===== src/rtl/ir_fetch_queue_if.sv =====
// Fetch-queue bus: the fetch/control side (master) drives push, pop and flush;
// the queue (slave) returns the instruction register and occupancy status.
interface ir_fetch_queue_if #(
    parameter int WIDTH = 8,
    parameter int DEPTH = 4
);
    localparam int CNT_W = $clog2(DEPTH + 1);

    logic             flush;
    logic             wr_en;
    logic [WIDTH-1:0] wr_data;
    logic             rd_en;
    logic             full;
    logic             empty;
    logic [CNT_W-1:0] count;
    logic             overflow;
    logic [WIDTH-1:0] rIR;

    modport master (
        output flush, wr_en, wr_data, rd_en,
        input  full, empty, count, overflow, rIR
    );

    modport slave (
        input  flush, wr_en, wr_data, rd_en,
        output full, empty, count, overflow, rIR
    );
endinterface


===== src/rtl/ir_fetch_queue.sv =====
// Instruction fetch queue: DEPTH-entry FIFO feeding a registered IR that holds until popped.
// Optional macro IRQ_BYPASS_EN: a push+pop into an empty queue loads the IR directly.
module ir_fetch_queue #(
    parameter int WIDTH = 8,
    parameter int DEPTH = 4
) (
    input logic             clk,
    input logic             rst_n,
    ir_fetch_queue_if.slave bus
);
    localparam int PTR_W = $clog2(DEPTH);
    localparam int CNT_W = $clog2(DEPTH + 1);
    localparam logic [CNT_W-1:0] FULL_CNT = CNT_W'(DEPTH);

    logic [WIDTH-1:0] r_mem [DEPTH];
    logic [PTR_W-1:0] r_wr_ptr;
    logic [PTR_W-1:0] r_rd_ptr;
    logic [CNT_W-1:0] r_count;
    logic [WIDTH-1:0] r_ir;
    logic             r_overflow;

    logic w_full;
    logic w_empty;
    logic w_pop_ok;
    logic w_push_ok;
    logic w_drop;
    logic w_bypass;

    assign w_full   = (r_count == FULL_CNT);
    assign w_empty  = (r_count == '0);
    assign w_pop_ok = bus.rd_en & ~w_empty;

`ifdef IRQ_BYPASS_EN
    assign w_bypass = w_empty & bus.wr_en & bus.rd_en;
`else
    assign w_bypass = 1'b0;
`endif

    // A pop in the same cycle frees the slot, so a full queue still accepts a push.
    assign w_push_ok = bus.wr_en & (~w_full | w_pop_ok) & ~w_bypass;
    assign w_drop    = bus.wr_en & w_full & ~w_pop_ok;

    // Storage carries no reset; reset and flush only block the write.
    always_ff @(posedge clk) begin
        if (rst_n && !bus.flush && w_push_ok) begin
            r_mem[r_wr_ptr] <= bus.wr_data;
        end
    end

    always_ff @(posedge clk) begin
        if (!rst_n) begin
            r_wr_ptr   <= '0;
            r_rd_ptr   <= '0;
            r_count    <= '0;
            r_ir       <= '0;
            r_overflow <= 1'b0;
        end else if (bus.flush) begin
            // The IR deliberately keeps its value across a flush.
            r_wr_ptr   <= '0;
            r_rd_ptr   <= '0;
            r_count    <= '0;
            r_overflow <= 1'b0;
        end else if (w_bypass) begin
            r_ir <= bus.wr_data;
        end else begin
            if (w_push_ok) begin
                r_wr_ptr <= r_wr_ptr + 1'b1;
            end
            if (w_pop_ok) begin
                r_ir     <= r_mem[r_rd_ptr];
                r_rd_ptr <= r_rd_ptr + 1'b1;
            end
            case ({w_push_ok, w_pop_ok})
                2'b10:   r_count <= r_count + 1'b1;
                2'b01:   r_count <= r_count - 1'b1;
                default: r_count <= r_count;
            endcase
            if (w_drop) begin
                r_overflow <= 1'b1;
            end
        end
    end

    assign bus.full     = w_full;
    assign bus.empty    = w_empty;
    assign bus.count    = r_count;
    assign bus.overflow = r_overflow;
    assign bus.rIR      = r_ir;
endmodule


===== src/flat_wrapper.sv =====
// flat-port wrapper written by rule: the top's interface ports become plain ports
module ir_fetch_queue_flat 
#(
    parameter int WIDTH = 8,
    parameter int DEPTH = 4
)
  (clk, rst_n, bus_flush, bus_wr_en, bus_wr_data, bus_rd_en, bus_full, bus_empty, bus_count, bus_overflow, bus_rIR);
  ir_fetch_queue_if #(.WIDTH(WIDTH), .DEPTH(DEPTH)) bus_i ();
  input logic clk;
  input logic rst_n;
  input wire logic [$bits(bus_i.flush)-1:0] bus_flush;
  input wire logic [$bits(bus_i.wr_en)-1:0] bus_wr_en;
  input wire logic [$bits(bus_i.wr_data)-1:0] bus_wr_data;
  input wire logic [$bits(bus_i.rd_en)-1:0] bus_rd_en;
  output wire logic [$bits(bus_i.full)-1:0] bus_full;
  output wire logic [$bits(bus_i.empty)-1:0] bus_empty;
  output wire logic [$bits(bus_i.count)-1:0] bus_count;
  output wire logic [$bits(bus_i.overflow)-1:0] bus_overflow;
  output wire logic [$bits(bus_i.rIR)-1:0] bus_rIR;
  assign bus_i.flush = bus_flush;
  assign bus_i.wr_en = bus_wr_en;
  assign bus_i.wr_data = bus_wr_data;
  assign bus_i.rd_en = bus_rd_en;
  assign bus_full = bus_i.full;
  assign bus_empty = bus_i.empty;
  assign bus_count = bus_i.count;
  assign bus_overflow = bus_i.overflow;
  assign bus_rIR = bus_i.rIR;
  ir_fetch_queue #(.WIDTH(WIDTH), .DEPTH(DEPTH)) u_core (.clk(clk), .rst_n(rst_n), .bus(bus_i));
endmodule

===== config.mk =====
export PLATFORM = ihp-sg13g2
export DESIGN_NAME = ir_fetch_queue_flat
export DESIGN_NICKNAME = d
export VERILOG_FILES = /design/src/rtl/ir_fetch_queue_if.sv /design/src/rtl/ir_fetch_queue.sv /design/src/flat_wrapper.sv
export SDC_FILE = /design/constraint.sdc
export NUM_CORES = 1
export LEC_CHECK = 0
export BUFFER_PORTS_ARGS = -buffer_cell sg13g2_buf_2
export CAP_MARGIN = 20
export CORE_AREA = 35 35 107 181
export CTS_CLUSTER_SIZE = 5
export DETAILED_ROUTE_END_ITERATION = 12
export DIE_AREA = 0 0 142 216
export GPL_ROUTABILITY_DRIVEN = 0
export PLACE_DENSITY = 0.68
export SLEW_MARGIN = 20
export SYNTH_ARGS = -nofsm -noshare
export SYNTH_HDL_FRONTEND = slang
export SYNTH_SLANG_ARGS = --single-unit

===== constraint.sdc =====
create_clock -name clk -period 1.9 [get_ports clk]
set_clock_uncertainty 0.2 [all_clocks]
set_input_delay 0.475 -clock clk [delete_from_list [all_inputs] [get_ports clk]]
set_output_delay 0.475 -clock clk [all_outputs]
set_load 0.05 [all_outputs]

==> results of run 1 <==
Yosys cell counts, types with 2 or more instances:
cell      count
o21ai_1       2
a21oi_1       7
nor2b_1       4
buf_8         2
inv_1         3
mux2_1       32
nand3_1       5
or2_1         2
a21o_1        8
nand2b_1      2
xor2_1        4
and2_1        8
nor2_1       11
dfrbpq_1     48
mux4_1        8
buf_1         5
or3_1         2
nand2_1       4
cell type report:
| type | instances | share of cell area |
|---|---|---|
| Sequential cell | 48 | 0.490 |
| Multi-Input combinational cell | 106 | 0.323 |
| Tie cell | 48 | 0.0725 |
| Timing Repair Buffer | 37 | 0.0669 |
| Clock buffer | 9 | 0.0442 |
| Inverter | 3 | 0.00340 |
worst paths after layout:
check,start,endpoint,slack [ns],depth (start not counted)
setup reg to reg,u_core.bus.count[2],u_core.r_mem[1][6],0.45,4
setup / recovery,bus_rd_en,u_core.r_mem[2][6],0.34,5
hold / removal,u_core.bus.overflow,u_core.bus.overflow,0.08,2
hold reg to reg,u_core.bus.overflow,u_core.bus.overflow,0.08,2
kinds of logic after synthesis:
logic type,share of synthesized area
other cells,0.00181
simple gates,0.0997
mux,0.220
buf+inv,0.0271
flops,0.585
compound gates,0.0483
xor+xnor,0.0181
placed cells by master, fill, tap and decap left out, drive strengths merged:
cell and instances:
dfrbpq 48, tiehi 48, buf 46, mux2 32, nor2 11, mux4 8
and2 8, a21o 8, a21oi 7, nand3 5, nor2b 4, nand2 4
xor2 4, inv 3, nand2b 3, or3 2, o21ai 2, or2 2
nor4 2, a22oi 1, or4 1, and4 1, xnor2 1
metrics by stage:
stage                     instances  hold slack (ns)   util
after floorplan                 213           0.0987      -
after global placement          242           0.0710  0.459
after detailed placement        242           0.0756  0.459
after CTS                       251           0.0836  0.480
after global routing            251            0.127  0.480
final                           251           0.0831  0.480
routing by layer:
layer,part of all wire,routed length (µm),track usage,up-vias
Metal5,0,0,0,-
Metal4,0.0054,36,0,0
Metal3,0.43,2870,0.0462,13
Metal2,0.57,3770,0.0800,604
Metal1,-,-,-,766
worst reg2reg max path, delay by kind of cell, from the launching register on:
family,cells,stage delay [ns]
flops,1,0.25
compound gates,1,0.09
simple gates,2,0.56
mux,1,0.23
registers in the layout, summed over array words and instances, names as in the netlist:
register             flops
u_core.bus.rIR           8
u_core.bus.overflow      1
u_core.r_mem            32
u_core.r_wr_ptr          2
u_core.bus.count         3
u_core.r_rd_ptr          2
report_power, final:
part	internal, mW	switching (mW)
Sequential	1.49	0.0316
Combinational	0.0904	0.0604
Clock	0.348	0.230
==> results.md, run 1 <==
- Most used DFF post-synth: dfrbpq_1
- Largest net degree at the start of global routing: 9
- Synthesis warning total: 1
- DRC Markers: 0
- Synth area leaders: dfrbpq_1 58%, mux2_1 14%, mux4_1 7.6%, a21o_1 2.5%, nor2_1 2.0%
- Reg clk slew, reported paths: 0.03 ns
- Fraction of layout cells with a size suffix above 1: 0.159
- Final total power: 2.25 mW
- Slew Limit Fails: 0
- Pre-CTS setup slack: 0.158 ns
- WL per Instance: 26.6 µm
- Clock tree from TritonCTS: built
- Worst Tran Pin Value: 0.511 ns
- Clk Tree Root Cell: buf_8
- Leak Pwr: 349 nW
- Antenna fix cells: 0
- Max-fanout violation count: 0
- Register area: 0.00235 mm²
- Clock Tree Buf Depth: 2
- CP arrival: 1.41 ns
- First-pass GRT wire length: 10100 µm
- Final Cell Area: 0.00480 mm²
- Die width: 142 µm
- CTS H-tree depth: 3
- Die area: 0.0307 mm²
- Synthesized flop and latch total: 48
- Crit path launch type: input port
- Multi-input gate area: 0.00155 mm²
- CP peak stage delay: 0.33 ns
- Crit-path slowest cell: or4_1
- Critical path class: in2reg
- Slew HR: 0.796
- VDD IR-drop max: 2190 µV
- Synth top area share: 0.585
- Mapped Cells: 166
- Final setup viols: 0
- WL final: 6670 µm
- Area grow syn2layout: 19.4%
- TNS Setup: 0 ns
- Crit path max-delay family: simple AND/OR/NAND/NOR gates
- Post-cts hold buffer count: 0
- RSZ-0062 raised after global routing: false
- Setup ws final: 0.344 ns
- Ports: 27
- Global Route Usage Sum: 0.0308
- Netlist cell types: 27
- Core area: 0.0100 mm²
- Die Height: 216 µm
- Initial DRC Count: 66
- Initial Util: 0.402
- Final period util: 0.819
- Post-CTS setup buffers: 0
- Worst path cell trace: buf_2 -> or2_1 -> o21ai_1 -> or4_1 -> mux2_1
- Power density cells: 468 mW/mm²
- Tightest Hold Check Type: reg2reg
- Vias in the first global route: 1463
- Drt pass-1 iters: 4
- Num CTS Buffers: 9
- Critical Path Fanout Max: 8
- Placed cell areas: 0.00459 mm²
- DP HPWL: 5170 µm
- Final min period: 1.56 ns
- PortBufs: 26
- Achievable frequency: 0.643 GHz
- Max-cap violation count: 0
- Sequential-to-total area share from yosys stat: 0.585
- Routed Antenna Nets: 0
- Clock sink total: 48
- Via count: 1383
- Core Rows: 37
- Tap Count: 0
- Avg Inst Size Synth: 24.2 µm²
- Worst Path Required: 1.75 ns
- Grt total ovfl: 0
- Status: complete, no violations
- Area leader, netlist: dfrbpq_1
- Later-pin clock latency in the skew report: 0.17 ns
- Worst setup EP type: register
- Initial antenna violation count: 0
- Resize count post-CTS: 0
- Routed vias/inst: 5.51
- Nets: 266
- Hold Fails Final Rpt: 0
- CP Buf/Inv Count: 1
- Fill count: 586
- Mapped Area: 0.00402 mm²
No activity file was read; power rests on OpenSTA's default activity.
==> run 2: changes to the inputs <==
--- a/config.mk
+++ b/config.mk
@@ -5,14 +5,15 @@
 export SDC_FILE = /design/constraint.sdc
 export NUM_CORES = 1
 export LEC_CHECK = 0
+export ABC_AREA = 1
 export BUFFER_PORTS_ARGS = -buffer_cell sg13g2_buf_2
 export CAP_MARGIN = 20
-export CORE_AREA = 35 35 107 181
+export CORE_AREA = 35 35 109 184
 export CTS_CLUSTER_SIZE = 5
 export DETAILED_ROUTE_END_ITERATION = 12
-export DIE_AREA = 0 0 142 216
+export DIE_AREA = 0 0 144 219
 export GPL_ROUTABILITY_DRIVEN = 0
-export PLACE_DENSITY = 0.68
+export PLACE_DENSITY = 0.7
 export SLEW_MARGIN = 20
 export SYNTH_ARGS = -nofsm -noshare
 export SYNTH_HDL_FRONTEND = slang
==> constraint.sdc (replaced) <==
create_clock -name clk -period 1.3 [get_ports clk]
set_clock_uncertainty 0.2 [all_clocks]
set_input_delay 0.325 -clock clk [delete_from_list [all_inputs] [get_ports clk]]
set_output_delay 0.325 -clock clk [all_outputs]
set_load 0.05 [all_outputs]
==> results.md, run 2 <==
- Clock tree from TritonCTS: built
- Metal3 WL: 2990 µm
- DP HPWL: 6130 µm
- Failing checks: negative setup slack
- Tightest Hold Check Type: reg2reg
- WL per Instance: 20.3 µm
- VDD IR-drop max: 4670 µV
- Metal4 routed WL: 174 µm
- Worst R2R Start: u_core.bus.count[1]
- Die width: 144 µm
- Later-pin clock latency in the skew report: 0.18 ns
- Routed vias/inst: 5.05
- Final design utilization: 0.528
- Post-cts hold buffer count: 0
- Mapped Cells: 263
- Mapped Area: 0.00419 mm²
- Avg Inst Size Synth: 15.9 µm²
- Grt total ovfl: 0
- Core Rows: 38
- Placed cell areas: 0.00500 mm²
- Slew HR: 0.926
- Die area: 0.0315 mm²
- Synth area leaders: dfrbpq_1 56%, o21ai_1 11%, nand2_1 6.2%, a21oi_1 5.4%, inv_1 4.7%
- Area grow syn2layout: 33.6%
- Sequential-to-total area share from yosys stat: 0.561
- Clock sink total: 48
- Max reg flops: 32
- Ports: 27
- Netlist cell types: 24
- Fraction of layout cells with a size suffix above 1: 0.273
- Die Height: 219 µm
- Worst Path Required: 0.77 ns
- Initial DRC Count: 68
- Final setup viols: 12
- Reg2reg end: u_core.r_mem[2][3]
- Clk Tree Root Cell: buf_8
- R2r setup slk: -0.01 ns
- Final Cell Area: 0.00560 mm²
- Drt pass-1 iters: 4
- HP Start: u_core.r_mem[3][1]
- Power density cells: 617 mW/mm²
- Nets: 396
- Cell Count, Final, Fillers Out: 388
- Synthesis warning total: 1
- Num CTS Buffers: 9
- Setup ws final: -0.0192 ns
- Post-synthesis compound-gate area fraction: 0.177
- Critical path class: reg2out
- Crit path launch type: register
- Status: finished with violations
- Antenna fix cells: 0
- Setup crit end: bus_empty
- CP peak stage delay: 0.19 ns
- Commonest cells after routing, fill and taps aside: 53 x o21ai_1, 48 x tiehi, 45 x dfrbpq_1
- CTS H-tree depth: 3
- Final min period: 1.32 ns
- Largest Register: u_core.r_mem
- CP arrival: 0.79 ns
- Largest family of logic cells by synthesized area: compound AO/OA/AOI/OAI gates
- Most used DFF post-synth: dfrbpq_1
- Leak Pwr: 346 nW
- Reg clk slew, reported paths: 0.03 ns
- Synth top area share: 0.561
- Post-synthesis mux area share: 0.00433
- Tap Count: 0
- Crit-path slowest cell: dfrbpq_2
- Synthesized flop and latch total: 48
- Slew Limit Fails: 0
- Most common cell in the synthesized netlist: o21ai_1
- Core area: 0.0106 mm²
- Critical Path Fanout Max: 4
- Largest net degree at the start of global routing: 9
- PortBufs: 26
- Post-synth top cells: 53 x o21ai_1, 48 x dfrbpq_1, 36 x inv_1, 36 x nand2_1, 25 x a21oi_1
- Global Route Usage Sum: 0.0335
- Metal2 WL: 4710 µm
- Achievable frequency: 0.758 GHz
- CP Buf/Inv Count: 4
- Vias in the first global route: 1926
- Area leader, netlist: dfrbpq_1
- Most common cell after layout, fill and taps aside: o21ai_1
- Post-synthesis simple-gate area fraction: 0.161
- Worst Setup SP: u_core.bus.count[1]
- Max-cap violation count: 0
- Fill count: 613
- Hold Fails Final Rpt: 0
- Via count: 1959
- Final period util: 1.01
- Levels on crit path: 6
- R2R cell count: 10
- RSZ-0062 raised after global routing: true
- Worst path cell trace: nor2_2 -> buf_2 -> nand2_2 -> buf_8 -> inv_8 -> buf_16
- Clock Tree Buf Depth: 2
- Crit path max-delay family: buffers and inverters
- Worst Tran Pin Value: 0.185 ns
- Initial antenna violation count: 0
- Worst setup EP type: output port
- First-pass GRT wire length: 11900 µm
- Max-fanout violation count: 0
- DRC Markers: 0
- Initial Util: 0.395
- Placed Cells: 360
- Xor and xnor area share after synthesis: 0.00346
- WL final: 7870 µm
- Final total power: 3.46 mW
- Hold slack: 0.0876 ns
- Routed Antenna Nets: 0
## run 2: changes by cell type in the layout (fill, tap and decap cells not counted), moves of 11 or more
cell     change
a21oi_1     +15
buf_1       +22
buf_8       +11
inv_1       +32
mux2_1      -31
nand2_1     +14
nand2_2     +25
nor2_2      +12
o21ai_1     +51
## run 2: metal layers
metal	vias up	global-route usage	share of wire
Metal2	829	0.0896	0.60
Metal3	36	0.0490	0.38
Metal5	-	0	0
Metal1	1094	-	-
Metal4	0	0.000424	0.022
## run 2: how the worst min path moves through the flow
stage                    endpoint  slack [ns]  depth (start not counted)
2_1_floorplan  u_core.r_mem[3][0]        0.07                          2
3_3_place_gp   u_core.r_mem[3][7]        0.08                          2
3_5_place_dp   u_core.r_mem[3][5]        0.08                          2
4_1_cts        u_core.r_mem[3][5]        0.09                          2
5_1_grt        u_core.r_mem[2][3]        0.10                          3
6_report       u_core.r_mem[3][1]        0.09                          2
## run 2: metrics by stage
step	setup TNS (ns)	setup WS, ns
2_1_floorplan	-0.245	-0.0319
3_3_place_gp	-1.39	-0.0736
3_5_place_dp	-3.37	-0.137
4_1_cts	-0.0221	-0.00606
5_1_grt	-2.04	-0.0928
6_report	-0.0797	-0.0192
## run 2: area by class of cell
cell class	instances	area, µm²	share of cell area
clock buffer	16	263	0.0470
inverter	39	238	0.0424
multi-input combinational	165	1560	0.279
sequential	48	2360	0.421
tie	48	348	0.0622
timing repair buffer	72	835	0.149
## run 2: cell families (layout without fill, tap and decap cells)
| group | count (synthesis) | after routing |
|---|---|---|
| xor gates and xnor gates | 1 | 1 |
| and+or+nand+nor | 82 | 82 |
| buffers and inverters | 49 | 127 |
| DFF | 48 | 48 |
| muxes | 1 | 1 |
| AOI/OAI and AO/OA | 81 | 81 |
| other | 1 | 48 |
## run 2: report_power, final
part / switching (mW) / internal [mW]
clock network: 0.365 / 0.569
logic: 0.183 / 0.139
registers: 0.0474 / 2.15
total: 0.596 / 2.86
## run 2: worst min-delay path, stage by stage (launching register included)
cell and delay (ns):
dfrbpq_1 0.17, nand2_1 0.04, o21ai_1 0.04
## run 2: repair_timing
action,in CTS,in global routing
endpoints found under the hold margin,0,0
pin swaps,1,7
endpoints found under the setup margin,2,37
gates resized for setup,9,37
setup buffers,2,10
==> run 3: changes to the inputs <==
--- a/config.mk
+++ b/config.mk
@@ -14,6 +14,7 @@
 export DIE_AREA = 0 0 144 219
 export GPL_ROUTABILITY_DRIVEN = 0
 export PLACE_DENSITY = 0.7
+export SETUP_SLACK_MARGIN = 0.02
 export SLEW_MARGIN = 20
 export SYNTH_ARGS = -nofsm -noshare
 export SYNTH_HDL_FRONTEND = slang
==> results.md, run 3 (synthesis results as in run 2) <==
- Achievable frequency: 0.746 GHz
- Most common cell after layout, fill and taps aside: o21ai_1
- Ports: 27
- Crit path max-delay family: buffers and inverters
- WL per Instance: 20.2 µm
- Power density cells: 624 mW/mm²
- Crit path launch type: register
- CP peak stage delay: 0.20 ns
- R2R cell count: 10
- Leak Pwr: 346 nW
- WL final: 7920 µm
- VDD IR-drop max: 5670 µV
- Worst Path Required: 0.77 ns
- Max-fanout violation count: 0
- Largest Register: u_core.r_mem
- Logic pwr share: 0.091
- Initial DRC Count: 110
- Routed vias/inst: 5.06
- Pre-CTS setup slack: -0.121 ns
- RSZ-0062 raised after global routing: true
- Tightest Hold Check Type: reg2reg
- Setup ws final: -0.0398 ns
- Post-cts hold buffer count: 0
- Initial Util: 0.395
- Reg2reg end: u_core.r_mem[3][7]
- Final min period: 1.34 ns
- Final period util: 1.03
- Failing checks: negative setup slack
- Fraction of layout cells with a size suffix above 1: 0.239
- Grt total ovfl: 0
- Hold Fails Final Rpt: 0
- Clock sink total: 48
- Worst Setup SP: u_core.bus.count[0]
- Flop pwr share: 0.637
- Register area: 0.00236 mm²
- CP Buf/Inv Count: 3
- Final setup viols: 5
- PortBufs: 26
- Num CTS Buffers: 9
- Core Rows: 38
- Worst R2R Start: u_core.bus.count[0]
- Critical Path Fanout Max: 4
- Metal3 WL: 3010 µm
- Die width: 144 µm
- Initial antenna violation count: 0
- Status: finished with violations
- Cell Count, Final, Fillers Out: 393
- Via count: 1989
- CTS H-tree depth: 3
- Max reg flops: 32
- Vias in the first global route: 1933
- Metal4 routed WL: 140 µm
- Nets: 401
- Worst Tran Pin Value: 0.180 ns
- Slew Limit Fails: 0
- Clock power share: 0.272
- Clk Tree Root Cell: buf_8
- Reg clk slew, reported paths: 0.03 ns
- Slew HR: 0.928
- Crit-path slowest cell: dfrbpq_2
- Multi-input gate area: 0.00153 mm²
- Switching pwr: 0.595 mW
- Drt pass-1 iters: 4
- Die area: 0.0315 mm²
- Tap Count: 0
- Metal2 WL: 4770 µm
- Commonest cells after routing, fill and taps aside: 53 x o21ai_1, 48 x tiehi, 45 x dfrbpq_1
- Core area: 0.0106 mm²
- Hold EP: u_core.bus.rIR[6]
- Clock Tree Buf Depth: 2
- Worst path most repeated cell: nor2_2
- Antenna fix cells: 0
- Routed Antenna Nets: 0
- Max-cap violation count: 0
- R2r setup slk: 0 ns
- Global Route Usage Sum: 0.0329
- Worst path cell trace: nor2_2 -> buf_2 -> inv_2 -> nor2_2 -> buf_8
- CP arrival: 0.81 ns
- Hold-critical path depth: 2
- Placed Cells: 361
- Worst setup EP type: output port
- DR top layer: Metal4
- Die Height: 219 µm
- HP Start: u_core.bus.rIR[6]
- Critical path class: reg2out
- Area grow syn2layout: 31.8%
- First-pass GRT wire length: 11700 µm
- DRC Markers: 0
- Largest net degree at the start of global routing: 9
- Later-pin clock latency in the skew report: 0.17 ns
- Fill count: 623
- Int Power: 2.85 mW
- DP HPWL: 6070 µm
- Switching Share: 0.173
- Clock tree from TritonCTS: built
run 3: layout make-up:
| type | instances | share of cell area |
|---|---|---|
| Multi-Input combinational cell | 165 | 0.278 |
| Timing Repair Buffer | 77 | 0.142 |
| Clock buffer | 16 | 0.0476 |
| Tie cell | 48 | 0.0631 |
| Sequential cell | 48 | 0.427 |
| Inverter | 39 | 0.0433 |
run 3: how the worst max path moves through the flow:
stage	cells past startpoint	endpoint	slack (ns)
after detailed placement	9	u_core.r_mem[3][5]	-0.12
after CTS	5	bus_empty	-0.03
after global routing	10	u_core.r_mem[3][5]	-0.1
after floorplan	10	u_core.r_mem[0][1]	-0.03
after global placement	8	u_core.r_mem[3][4]	-0.07
final	5	bus_full	-0.04
run 3: power by group through the flow:
stage	sequential, mW	combinational, mW	clock (mW)
finish	2.20	0.314	0.936
global route	2.20	0.348	1.01
CTS	2.19	0.274	0.955
detailed placement	2.21	0.264	0
global placement	2.21	0.256	0
floorplan	2.22	0.169	0
run 3: what timing repair did:
item	CTS	global route
setup buffers	3	13
pin swaps	1	7
resized for setup	6	30
endpoints found under the setup margin	2	36
run 3: per-layer routing:
layer	vias up	GRT usage
Metal3	26	0.0474
Metal5	-	0
Metal1	1102	-
Metal4	0	0
Metal2	861	0.0889
run 3: worst reg2reg max path: stages, from the launching register on:
cell,delay [ns]
dfrbpq_2,0.20
nor2_2,0.10
buf_1,0.09
nand3_1,0.10
nand2_2,0.07
buf_1,0.08
nor3_2,0.04
nand2_2,0.05
buf_4,0.12
nand2_1,0.06
o21ai_1,0.04
run 3: per-stage QoR:
step | hold slack (ns) | TNS (ns) | power (mW) | utilization | cell area (µm²)
2_1_floorplan | 0.0656 | -0.245 | 2.39 | - | 4550
3_3_place_gp | 0.0765 | -1.50 | 2.46 | 0.466 | 4950
3_5_place_dp | 0.0793 | -2.94 | 2.47 | 0.466 | 4950
4_1_cts | 0.0899 | -0.0275 | 3.42 | 0.496 | 5260
5_1_grt | 0.103 | -2.32 | 3.57 | 0.520 | 5520
6_report | 0.0846 | -0.0567 | 3.45 | 0.520 | 5520
